<file path="src/rtl/seq_divider_param_if.sv">
// Divider operand/result bundle between a controller (master) and the divider (slave).
// Latency: none, wires only.
// Backpressure: the controller holds off new requests while busy; requests made while busy are dropped.
interface seq_divider_param_if #(
   parameter int N = 4
);
   logic             st;
   logic             sgn;
   logic [2*N-1:0]   dividend;
   logic [N-1:0]     divisor;
   logic [N-1:0]     quot;
   logic [N-1:0]     rem;
   logic             busy;
   logic             done;
   logic             v;
   logic             dz;

   modport master (
      output st, sgn, dividend, divisor,
      input  quot, rem, busy, done, v, dz
   );

   modport slave (
      input  st, sgn, dividend, divisor,
      output quot, rem, busy, done, v, dz
   );
endinterface

</file>
<file path="src/rtl/seq_divider_param.sv">
// Restoring sequential divider: 2N-bit dividend / N-bit divisor, unsigned or two's-complement.
// Latency: done 2 clocks after an accepted st on overflow/divide-by-zero, N+2 clocks otherwise.
// Backpressure: st is accepted only when idle (including the done cycle); st while busy is dropped.
module seq_divider_param #(
   parameter int N = 4
) (
   input  logic               clk,
   input  logic               rst,
   seq_divider_param_if.slave bus
);

   localparam int CW = $clog2(N + 1);

   // Largest positive and largest negative magnitude a signed N-bit quotient can hold.
   localparam logic [N-1:0] QMAX_POS = {1'b0, {(N-1){1'b1}}};
   localparam logic [N-1:0] QMAX_NEG = {1'b1, {(N-1){1'b0}}};

   typedef enum logic [1:0] {
      IDLE  = 2'd0,
      CHECK = 2'd1,
      SHIFT = 2'd2,
      FIX   = 2'd3
   } state_t;

   state_t          state_q, state_d;
   logic [N-1:0]    dmag_q,  dmag_d;    // |divisor|
   logic [N-1:0]    pr_q,    pr_d;      // partial remainder (upper half of |dividend| at start)
   logic [N-1:0]    lo_q,    lo_d;      // low half of |dividend|, becomes the quotient magnitude
   logic [CW-1:0]   cnt_q,   cnt_d;
   logic            sgn_q,   sgn_d;
   logic            qneg_q,  qneg_d;
   logic            rneg_q,  rneg_d;
   logic            err_q,   err_d;     // early overflow found in CHECK
   logic            zero_q,  zero_d;    // early overflow was a divide-by-zero
   logic [N-1:0]    quot_q,  quot_d;
   logic [N-1:0]    rem_q,   rem_d;
   logic            busy_q,  busy_d;
   logic            done_q,  done_d;
   logic            v_q,     v_d;
   logic            dz_q,    dz_d;

   logic [2*N-1:0]  dd_mag;
   logic [N-1:0]    dv_mag;
   logic [N:0]      trial;

   // Operand magnitudes formed straight from the request so they can be latched with st.
   always_comb begin
      dd_mag = bus.dividend;
      dv_mag = bus.divisor;
      if (bus.sgn && bus.dividend[2*N-1]) begin
         dd_mag = -bus.dividend;
      end
      if (bus.sgn && bus.divisor[N-1]) begin
         dv_mag = -bus.divisor;
      end
   end

   // Next-state and datapath: latch, early range check, N shift/subtract steps, sign fix-up.
   always_comb begin
      state_d = state_q;
      dmag_d  = dmag_q;
      pr_d    = pr_q;
      lo_d    = lo_q;
      cnt_d   = cnt_q;
      sgn_d   = sgn_q;
      qneg_d  = qneg_q;
      rneg_d  = rneg_q;
      err_d   = err_q;
      zero_d  = zero_q;
      quot_d  = quot_q;
      rem_d   = rem_q;
      busy_d  = busy_q;
      done_d  = 1'b0;
      v_d     = v_q;
      dz_d    = dz_q;
      // The trial remainder is one bit wider than the stored one so the shifted-out MSB counts.
      trial   = {pr_q, lo_q[N-1]};

      case (state_q)
         IDLE: begin
            busy_d = 1'b0;
            if (bus.st) begin
               sgn_d   = bus.sgn;
               dmag_d  = dv_mag;
               pr_d    = dd_mag[2*N-1:N];
               lo_d    = dd_mag[N-1:0];
               qneg_d  = bus.sgn & (bus.dividend[2*N-1] ^ bus.divisor[N-1]);
               rneg_d  = bus.sgn & bus.dividend[2*N-1];
               err_d   = 1'b0;
               zero_d  = 1'b0;
               state_d = CHECK;
            end
         end

         CHECK: begin
            busy_d = 1'b1;
            if (dmag_q == '0) begin
               err_d   = 1'b1;
               zero_d  = 1'b1;
               state_d = FIX;
            end else if (pr_q >= dmag_q) begin
               // Quotient magnitude would not fit in N bits.
               err_d   = 1'b1;
               state_d = FIX;
            end else begin
               cnt_d   = CW'(N);
               state_d = SHIFT;
            end
         end

         SHIFT: begin
            busy_d = 1'b1;
            if (trial >= {1'b0, dmag_q}) begin
               pr_d = N'(trial - {1'b0, dmag_q});
               lo_d = {lo_q[N-2:0], 1'b1};
            end else begin
               pr_d = trial[N-1:0];
               lo_d = {lo_q[N-2:0], 1'b0};
            end
            cnt_d = cnt_q - CW'(1);
            if (cnt_q == CW'(1)) begin
               state_d = FIX;
            end
         end

         FIX: begin
            busy_d  = 1'b0;
            done_d  = 1'b1;
            state_d = IDLE;
            if (err_q) begin
               v_d    = 1'b1;
               dz_d   = zero_q;
               quot_d = '0;
               rem_d  = '0;
            end else if (sgn_q && ((!qneg_q && (lo_q > QMAX_POS)) ||
                                   ( qneg_q && (lo_q > QMAX_NEG)))) begin
               // Magnitude fits N bits unsigned but not as a signed result.
               v_d    = 1'b1;
               dz_d   = 1'b0;
               quot_d = '0;
               rem_d  = '0;
            end else begin
               v_d    = 1'b0;
               dz_d   = 1'b0;
               quot_d = qneg_q ? -lo_q : lo_q;
               rem_d  = rneg_q ? -pr_q : pr_q;
            end
         end

         default: begin
            state_d = IDLE;
         end
      endcase
   end

   // State and output registers; reset aborts any operation in flight.
   always_ff @(posedge clk or posedge rst) begin
      if (rst) begin
         state_q <= IDLE;
         dmag_q  <= '0;
         pr_q    <= '0;
         lo_q    <= '0;
         cnt_q   <= '0;
         sgn_q   <= 1'b0;
         qneg_q  <= 1'b0;
         rneg_q  <= 1'b0;
         err_q   <= 1'b0;
         zero_q  <= 1'b0;
         quot_q  <= '0;
         rem_q   <= '0;
         busy_q  <= 1'b0;
         done_q  <= 1'b0;
         v_q     <= 1'b0;
         dz_q    <= 1'b0;
      end else begin
         state_q <= state_d;
         dmag_q  <= dmag_d;
         pr_q    <= pr_d;
         lo_q    <= lo_d;
         cnt_q   <= cnt_d;
         sgn_q   <= sgn_d;
         qneg_q  <= qneg_d;
         rneg_q  <= rneg_d;
         err_q   <= err_d;
         zero_q  <= zero_d;
         quot_q  <= quot_d;
         rem_q   <= rem_d;
         busy_q  <= busy_d;
         done_q  <= done_d;
         v_q     <= v_d;
         dz_q    <= dz_d;
      end
   end

   assign bus.quot = quot_q;
   assign bus.rem  = rem_q;
   assign bus.busy = busy_q;
   assign bus.done = done_q;
   assign bus.v    = v_q;
   assign bus.dz   = dz_q;

endmodule

</file>
<file path="src/flat_wrapper.sv">
// flat-port wrapper written by rule: the top's interface ports become plain ports
module seq_divider_param_flat 
#(
   parameter int N = 4
)
  (clk, rst, bus_st, bus_sgn, bus_dividend, bus_divisor, bus_quot, bus_rem, bus_busy, bus_done, bus_v, bus_dz);
  seq_divider_param_if #(.N(N)) bus_i ();
  input  logic clk;
  input  logic rst;
  input wire logic [$bits(bus_i.st)-1:0] bus_st;
  input wire logic [$bits(bus_i.sgn)-1:0] bus_sgn;
  input wire logic [$bits(bus_i.dividend)-1:0] bus_dividend;
  input wire logic [$bits(bus_i.divisor)-1:0] bus_divisor;
  output wire logic [$bits(bus_i.quot)-1:0] bus_quot;
  output wire logic [$bits(bus_i.rem)-1:0] bus_rem;
  output wire logic [$bits(bus_i.busy)-1:0] bus_busy;
  output wire logic [$bits(bus_i.done)-1:0] bus_done;
  output wire logic [$bits(bus_i.v)-1:0] bus_v;
  output wire logic [$bits(bus_i.dz)-1:0] bus_dz;
  assign bus_i.st = bus_st;
  assign bus_i.sgn = bus_sgn;
  assign bus_i.dividend = bus_dividend;
  assign bus_i.divisor = bus_divisor;
  assign bus_quot = bus_i.quot;
  assign bus_rem = bus_i.rem;
  assign bus_busy = bus_i.busy;
  assign bus_done = bus_i.done;
  assign bus_v = bus_i.v;
  assign bus_dz = bus_i.dz;
  seq_divider_param #(.N(N)) u_core (.clk(clk), .rst(rst), .bus(bus_i));
endmodule
</file>
<file path="config.mk">
export PLATFORM = asap7
export DESIGN_NAME = seq_divider_param_flat
export DESIGN_NICKNAME = d
export VERILOG_FILES = /design/src/rtl/seq_divider_param_if.sv /design/src/rtl/seq_divider_param.sv /design/src/flat_wrapper.sv
export SDC_FILE = /design/constraint.sdc
export NUM_CORES = 1
export LEC_CHECK = 0
export ABC_AREA = 1
export BUFFER_PORTS_ARGS = -buffer_cell BUFx3_ASAP7_75t_R
export CAP_MARGIN = 15
export CORE_ASPECT_RATIO = 0.5
export CORE_MARGIN = 1.5
export CORE_UTILIZATION = 45
export CORNER = TC
export CTS_CLUSTER_SIZE = 10
export DETAILED_ROUTE_END_ITERATION = 6
export GPL_ROUTABILITY_DRIVEN = 1
export PLACE_DENSITY = 0.65
export SYNTH_ARGS = -nofsm -noshare
export SYNTH_HDL_FRONTEND = slang
export SYNTH_SLANG_ARGS = --single-unit
</file>
<file path="constraint.sdc">
# times in ps, capacitances in fF
create_clock -name clk -period 280 [get_ports clk]
set_clock_uncertainty 15 [all_clocks]
set_input_delay 14 -clock clk [delete_from_list [all_inputs] [get_ports clk]]
set_output_delay 14 -clock clk [all_outputs]
set_load 3 [all_outputs]
</file>
==> out/qor.txt, run 1 <==
Post-Synthesis Cells: 258
Post-synth top area share: 36.8%
Iter 0 DRT Violations: 45
LEAKAGE: 30.0 nW
Simple-gate area share of the yosys netlist: 22.1%
Drt via density: 6.06
Fin. Hold Viols: 0
CTS HTree Levels: 2
Die area: 143 µm²
Vias in the first global route: 2373
Buffers on Ports: 27
CTS sink cnt: 34
Root buf cell: BUFx4
Crit end category: register
Peak supply drop: 8.70 mV
Skew-Pair Late Insertion Delay: 55 ps
Synth area leader: DFFASRHQNx1
Area delta synth->final: 25.1%
Pin count of the biggest net entering global routing: 35
Hold WC Path Type: in2reg
RSZ-0062 raised after global routing: no
Largest family of logic cells by synthesized area: compound AO/OA/AOI/OAI gates
Diodes inserted: 0
CTS tree: built
Row count: 22
Global-route wire length before repair: 1130 µm
Dpl hpwl: 545 µm
XOR/XNOR share of the synthesized area: 6.46%
Compound-Gate Fraction of Synth Area: 24.2%
Final Max Tran Viols: 0
Commonest non-fill, non-tap cell in the layout: BUFx3
Die height: 9.23 µm
Share of cells above drive strength 1: 35.7%
Min Hold Slack: 1.67 ps
Fin cells: 408
Pre-Repair DR Iteration Count: 4
Period utilization: 95.5%
CP arrival: 290 ps
Final wirelength: 691 µm
Clock buffer depth: 2
Pwr/cell area: 26100 mW/mm²
CP Launch Type: register
Status: finished clean
Crit path required time: 303 ps
Max Cap Violations: 0
Die width: 15.5 µm
Starting Density: 47.4%
Placeable core area: 73.8 µm²
IO Count: 28
Wl on M2: 310 µm
DR DRC count: 0
DR WL/cell: 1.69 µm
Grt ovf: 0
Synth Register Bits: 34
Fmax: 3740 MHz
Worst-Margin Slew: 110 ps
Mapped Avg Cell Area: 0.136 µm²
Area contributors post-synth: DFFASRHQNx1, OAI21x1, NOR2x1, XOR2x2, AO21x1
Total GRT Usage: 6.13%
Tmin final: 267 ps
Max-slew headroom at the worst pin: 65.6%
ANT nets after route: 0
Yosys cell types: 36
Commonest non-fill, non-tap cells in the layout: BUFx3, INVx1, DFFASRHQNx1, TIEHIx1, NOR2x1
GP Congestion: 0.571
Synthesis Warnings: 1
Syn Std Cell Area: 35.0 µm²
Kind of critical path: reg2reg
Clk slew on worst S/H paths: 22 ps
Adder-cell share of the synthesized area: 0.584%
Num CTS Buffers: 5
Cts repair resizes: 0
DR top layer: M5
Crit-path max FO: 10
M4 wire length: 60 µm
Setup violations, final: 0
Post-Place Cells: 375
Nets: 380
Via count: 2471
Setup_tns: 0 ps
M3 wire length: 303 µm
Register area share after synthesis: 36.8%
## flip-flops by register name, indices dropped and copies added, names as in the netlist, 2 cells and up
signal,count
u_core.state_q,2
u_core.dmag_q,4
u_core.bus.rem,4
u_core.lo_q,4
u_core.bus.quot,4
u_core.cnt_q,3
u_core.pr_q,4
## worst max-delay path, stage by stage (launching register included)
cell         delay, ps
DFFASRHQNx1         91
NOR2x2              39
INVx3               29
OAI21x1             13
BUFx2               20
OAI21x1              9
BUFx2               22
OAI21x1             11
## layout make-up
| cell class | count | area (µm²) |
|---|---|---|
| flip-flops and latches | 34 | 12.9 |
| inverters | 48 | 2.39 |
| fillers | 402 | 30.0 |
| clock buffers | 7 | 0.889 |
| clock inverters | 1 | 0.0875 |
| multi-input cells | 167 | 18.7 |
| repair buffers | 73 | 6.08 |
| tie cells | 34 | 1.49 |
| well taps | 44 | 1.28 |
## metrics by stage
stage	instance area, µm²	util (%)	setup slack, ps	total power, mW
3_3_place_gp	41.0	55.5	21.4	1.01
3_5_place_dp	41.0	55.5	20.1	1.02
5_1_grt	43.8	59.3	6.09	1.19
6_report	43.8	59.3	12.6	1.14
2_1_floorplan	36.4	-	25.8	0.895
4_1_cts	43.8	59.3	14.3	1.15
## worst paths after layout
path                                                      from                              to  slack (ps)  depth (start not counted)
worst min register to register  u_core.bus.quot[1]$_DFFE_PP0P_  u_core.bus.quot[1]$_DFFE_PP0P_          42                          1
worst max register to register   u_core.state_q[1]$_DFFE_PP0P_      u_core.pr_q[2]$_DFFE_PP0P_          13                          7
worst min-delay path                           bus_dividend[3]      u_core.pr_q[1]$_DFFE_PP0P_           2                          6
max in group asynchronous                                  rst     u_core.cnt_q[1]$_DFFE_PP0P_         208                          5
min in group asynchronous                                  rst       u_core.bus.done$_DFF_PP0_           8                          5
worst max-delay path             u_core.state_q[1]$_DFFE_PP0P_      u_core.pr_q[2]$_DFFE_PP0P_          13                          7
## what timing repair did
action | 4_1_cts | 5_1_grt
endpoints found under the hold margin | 47 | 0
setup endpoints to repair | 0 | 0
setup buffers | 0 | 0
hold buffers | 25 | 0
## report_power, final
group	internal (mW)	switching (mW)	total (mW)
Sequential	0.236	0.0649	0.301
Combinational	0.323	0.407	0.731
Clock	0.0607	0.0509	0.112
Total	0.620	0.523	1.14
## per-layer routing
metal / global-route usage (%) / vias to the layer above
M7: 0 / -
M6: 0 / 0
M5: 1.77 / 0
M4: 1.96 / 13
M3: 11.0 / 126
M2: 15.2 / 1334
M1: - / 998
## Yosys cell counts (all sizes together)
| cell type | number |
|---|---|
| AND2 | 11 |
| AND3 | 4 |
| AND5 | 1 |
| AO21 | 20 |
| AO22 | 2 |
| AO32 | 1 |
| AOI21 | 11 |
| AOI22 | 3 |
| AOI221 | 1 |
| BUF | 8 |
| DFFASRHQN | 34 |
| FA | 1 |
| INV | 48 |
| NAND2 | 18 |
| NAND3 | 2 |
| NOR2 | 31 |
| NOR3 | 3 |
| OA21 | 4 |
| OAI21 | 23 |
| OAI22 | 9 |
| OR2 | 2 |
| OR3 | 6 |
| TIEHI | 1 |
| XNOR2 | 1 |
| XOR2 | 13 |
## kinds of logic after synthesis
logic type	after synthesis
DFF	34
adders and majority gates	1
and+or+nand+nor	78
xor gates and xnor gates	14
other	1
AOI/OAI and AO/OA	74
buffers and inverters	56
Power figures use the tool's default switching activity.
==> inputs of run 2 (changes only) <==
- MAX_ROUTING_LAYER: not set -> M5
==> out/qor.txt, run 2 (synthesis gave the netlist of run 1 again) <==
Area delta synth->final: 24.7%
Post-CTS Hold Buffers: 25 (unchanged)
Setup violations, final: 0 (unchanged)
Final setup margin: 11.2 ps (-1.43 ps)
Placed cell areas: 41.0 µm² (unchanged)
Root buf cell: BUFx4
GP Congestion: 0.639 (+12%)
Final wirelength: 683 µm (-1.2%)
Grt ovf: 0 (unchanged)
Crit path required time: 303 ps (about the same)
Global-route wire length before repair: 1120 µm (-1.6%)
IO Count: 28 (unchanged)
Clock buffer depth: 2 (unchanged)
CP max stage delay: 90 ps (about the same)
Worst hold path depth: 6 (unchanged)
CTS sink cnt: 34 (unchanged)
Status: finished clean
Peak supply drop: 7.63 mV (-12%)
Fin cells: 408 (unchanged)
Buffers on Ports: 27 (unchanged)
ANT nets after route: 0 (unchanged)
Most Frequent Cell on Critical Path: OAI21x1
Placeable core area: 73.8 µm² (unchanged)
Min Hold Slack: 2.61 ps (+0.941 ps)
Row count: 22 (unchanged)
Die area: 143 µm² (unchanged)
Worst-Margin Slew: 110 ps (-0.160 ps)
RSZ-0062 raised after global routing: no
Die width: 15.5 µm (unchanged)
Worst path cell trace: NOR2x2, INVx3, OAI21x1, BUFx2, OAI21x1, BUFx2, OAI21x1
Pwr/cell area: 25900 mW/mm² (-0.79%)
Final instance area: 43.6 µm² (-0.33%)
Share of cells above drive strength 1: 35.7% (unchanged)
Dpl hpwl: 539 µm (-1.0%)
Final Util: 59.1% (-0.20 points)
Tmin final: 269 ps (+1.43 ps)
Diodes inserted: 0 (unchanged)
Max Cap Violations: 0 (unchanged)
CTS tree: built
Drt via density: 6.05 (-0.16%)
Commonest non-fill, non-tap cell in the layout: BUFx3
Vias in the first global route: 2363 (-0.42%)
Pin count of the biggest net entering global routing: 35 (unchanged)
Crit-path max FO: 10 (unchanged)
CTS HTree Levels: 2 (unchanged)
Num CTS Buffers: 5 (unchanged)
Post-Place Cells: 375 (unchanged)
Via count: 2467 (-0.16%)
Starting Density: 47.4% (unchanged)
DR DRC count: 0 (unchanged)
Setup_tns: 0 ps (unchanged)
Hold WC Path Type: in2reg
Crit end category: register
Max-slew headroom at the worst pin: 65.7% (about the same)
Clk slew on worst S/H paths: 22 ps (about the same)
Critical path's slowest cell: DFFASRHQNx1
CP Launch Type: register
DR WL/cell: 1.67 µm (-1.2%)
Tot Pwr: 1.13 mW (-1.1%)
R2R cell count: 7 (unchanged)
Commonest non-fill, non-tap cells in the layout: BUFx3, INVx1, DFFASRHQNx1, TIEHIx1, NOR2x1
Skew-Pair Late Insertion Delay: 55 ps (about the same)
Total GRT Usage: 7.85% (+1.7 points)
Pre-CTS setup slack: 16.8 ps (-3.35 ps)
Die height: 9.23 µm (unchanged)
Pre-Repair DR Iteration Count: 2 (-2)
Kind of critical path: reg2reg
Final Max Tran Viols: 0 (unchanged)
Cts repair resizes: 0 (unchanged)
Fin. Hold Viols: 0 (unchanged)
LEAKAGE: 29.7 nW (-0.85%)
Period utilization: 96.0% (+0.51 points)
Iter 0 DRT Violations: 74 (+64%)
Fmax: 3720 MHz (-0.53%)
Post-CTS setup buffer count: 0 (unchanged)
Nets: 380 (unchanged)
CP arrival: 292 ps (about the same)
[run 2: cell count changes in the layout (fill, tap and decap cells not counted), sizes merged]
cell | before | now
BUF | 80 | 79
INV | 49 | 50
[run 2: worst max-delay path: cells and delay by family (launching register included)]
kind | cells | cell delay, ps
flip-flops | 1 | 90
buffers and inverters | 3 | 71
AND/OR/NAND/NOR | 1 | 39
AO/OA/AOI/OAI | 3 | 32
[run 2: worst paths after layout]
| check | startpoint | end | slack (ps) |
|---|---|---|---|
| max | u_core.state_q[1]$_DFFE_PP0P_ | u_core.pr_q[2]$_DFFE_PP0P_ | 11 |
| min | bus_dividend[3] | u_core.pr_q[1]$_DFFE_PP0P_ | 3 |
| max reg2reg | u_core.state_q[1]$_DFFE_PP0P_ | u_core.pr_q[2]$_DFFE_PP0P_ | 11 |
| min reg2reg | u_core.bus.quot[1]$_DFFE_PP0P_ | u_core.bus.quot[1]$_DFFE_PP0P_ | 42 |
| max in group asynchronous | rst | u_core.rneg_q$_DFFE_PP0P_ | 209 |
| min in group asynchronous | rst | u_core.bus.done$_DFF_PP0_ | 7 |
[run 2: report_power, final]
| part | leakage, nW | internal, mW | total (mW) | switching, mW |
|---|---|---|---|---|
| Combinational | 23.0 | 0.323 | 0.731 | 0.408 |
| Clock | 0.989 | 0.0470 | 0.0983 | 0.0512 |
| Sequential | 5.69 | 0.236 | 0.301 | 0.0649 |
| Total | 29.7 | 0.607 | 1.13 | 0.524 |
[run 2: cell type report]
class	instances	area, µm²
clock buffers	6	0.685
tie cells	34	1.49
flip-flops and latches	34	12.9
multi-input cells	167	18.7
clock inverters	2	0.146
inverters	48	2.39
repair buffers	73	6.08
fillers	413	30.2
well taps	44	1.28
[run 2: metal layers]
layer	vias up	routed length (µm)	track usage (%)	part of all wire, %
M1	998	-	-	-
M7	-	0	-	0
M5	0	18	1.83	2.6
M3	117	295	10.4	43
M4	14	56	2.04	8.2
M6	0	0	-	0
M2	1338	314	15.3	46
==> inputs of run 3 (changes only) <==
- GPL_TIMING_DRIVEN: not set -> 0
- REMOVE_ABC_BUFFERS: not set -> 1
==> out/qor.txt, run 3 (synthesis gave the netlist of run 1 again) <==
Status: finished clean
Root buf cell: BUFx4
Worst path cell trace: INVx2, NAND2x1, NAND2x1, OAI21x1, AOI21x1, OAI21x1, NOR2x1, OAI21x1
ANT nets after route: 0 (unchanged)
Area delta synth->final: 26.5%
LEAKAGE: 30.6 nW (+2.9%)
IO Count: 28 (unchanged)
Vias in the first global route: 2218 (-6.1%)
Max-slew headroom at the worst pin: 78.5% (+13 points)
DR WL/cell: 1.61 µm (-3.7%)
CP Launch Type: register
Nets: 381 (+0.26%)
Pre-CTS setup slack: -28.8 ps (-45.5 ps)
M3 wire length: 279 µm (-5.4%)
Pin count of the biggest net entering global routing: 35 (unchanged)
Buffers on Ports: 27 (unchanged)
Worst-Margin Slew: 68.8 ps (-41.1 ps)
Tmin final: 271 ps (+1.72 ps)
Die area: 143 µm² (unchanged)
Share of cells above drive strength 1: 36.7% (+1.0 points)
Setup violations, final: 0 (unchanged)
Diodes inserted: 0 (unchanged)
Clock buffer depth: 2 (unchanged)
GP Congestion: 0.611 (-4.4%)
Critical path's slowest cell: DFFASRHQNx1
CTS HTree Levels: 2 (unchanged)
Dpl hpwl: 510 µm (-5.4%)
Final wirelength: 659 µm (-3.5%)
Crit-path max FO: 4 (-6)
Final setup margin: 9.47 ps (-1.72 ps)
Starting Density: 47.4% (unchanged)
Skew-Pair Late Insertion Delay: 56 ps (about the same)
# fillers: 419 (+1.5%)
Period utilization: 96.6% (+0.61 points)
Tot Pwr: 1.15 mW (+1.6%)
Die width: 15.5 µm (unchanged)
Total GRT Usage: 7.41% (-0.45 points)
DR top layer: M5
Clk slew on worst S/H paths: 23 ps (about the same)
CP max stage delay: 79 ps (-11 ps)
Global-route wire length before repair: 1050 µm (-6.3%)
Min Hold Slack: 2.78 ps (+0.171 ps)
Iter 0 DRT Violations: 38 (-49%)
DR DRC count: 0 (unchanged)
Most Frequent Cell on Critical Path: OAI21x1
Num CTS Buffers: 5 (unchanged)
Fin. Hold Viols: 0 (unchanged)
Via count: 2464 (-0.12%)
M4 wire length: 60 µm (+7.1%)
Pre-Repair DR Iteration Count: 4 (+2)
RSZ-0062 raised after global routing: no
Row count: 22 (unchanged)
Peak supply drop: 8.14 mV (+6.7%)
Crit path required time: 303 ps (about the same)
Placeable core area: 73.8 µm² (unchanged)
CTS sink cnt: 34 (unchanged)
Die height: 9.23 µm (unchanged)
Pwr/cell area: 26000 mW/mm² (+0.15%)
Grt ovf: 0 (unchanged)
Fmax: 3700 MHz (-0.64%)
Commonest non-fill, non-tap cells in the layout: BUFx3, INVx1, DFFASRHQNx1, TIEHIx1, BUFx2
Hold WC Path Type: in2reg
Final Max Tran Viols: 0 (unchanged)
Commonest non-fill, non-tap cell in the layout: BUFx3
Wl on M2: 307 µm (-2.2%)
Drt via density: 6.02 (-0.37%)
Kind of critical path: reg2reg
CP arrival: 293 ps (+2 ps)
CTS tree: built
Max Cap Violations: 0 (unchanged)
Crit end category: register
run 3: changes by cell type in the layout (fill, tap and decap cells not counted), sizes merged:
cell / delta
BUF: +2
INV: -1
run 3: layer usage:
layer	vias up	global-route usage, %
M5	0	1.80
M3	122	9.38
M6	0	-
M1	1001	-
M4	10	2.39
M7	-	-
M2	1331	14.4
run 3: final timing paths:
kind                                           startpoint                             end  slack (ps)  depth (start not counted)
min                                       bus_dividend[0]      u_core.lo_q[0]$_DFFE_PP0P_           3                          5
max in group asynchronous                             rst    u_core.dmag_q[2]$_DFFE_PP0P_         182                          7
min reg2reg                u_core.bus.quot[2]$_DFFE_PP0P_  u_core.bus.quot[2]$_DFFE_PP0P_          42                          1
min in group asynchronous                             rst   u_core.bus.rem[3]$_DFFE_PP0P_          13                          6
max                          u_core.dmag_q[2]$_DFFE_PP0P_      u_core.pr_q[0]$_DFFE_PP0P_           9                          8
max reg2reg                  u_core.dmag_q[2]$_DFFE_PP0P_      u_core.pr_q[0]$_DFFE_PP0P_           9                          8
run 3: metrics by stage:
stage               TNS [ps]  std cells  area (µm²)  util [%]
global placement        -180        354        39.1      53.0
CTS                        0        392        42.4      57.5
floorplan              -6.79        283        35.4         -
detailed placement      -232        354        39.1      53.0
global route               0        409        44.2      60.0
finish                     0        409        44.2      60.0
run 3: worst max-delay path: cells and delay by family (launching register included):
kind,cells,cell delay [ps]
buf+inv,1,27
compound gates,4,74
simple gates,3,57
flops,1,79
run 3: timing repair:
action                     CTS  global route
hold endpoints to repair    13            19
setup endpoints to repair   20             6
gates cloned                 0             0
hold buffers                25             4
setup buffers                5            11
gates resized for setup      3             0
run 3: power breakdown:
part	leakage [nW]	internal [mW]	switching (mW)
combinational	23.6	0.326	0.403
sequential	5.69	0.236	0.0725
clock	1.24	0.0607	0.0505
run 3: area by class of cell:
| class | instances | area [µm²] | share of cell area (%) |
|---|---|---|---|
| sequential | 34 | 12.9 | 29.1 |
| clock inverter | 1 | 0.0875 | 0.198 |
| inverter | 48 | 2.39 | 5.41 |
| timing repair buffer | 74 | 6.46 | 14.6 |
| clock buffer | 7 | 0.889 | 2.01 |
| multi-input combinational | 167 | 18.7 | 42.4 |
| tie | 34 | 1.49 | 3.36 |
| tap | 44 | 1.28 | 2.90 |
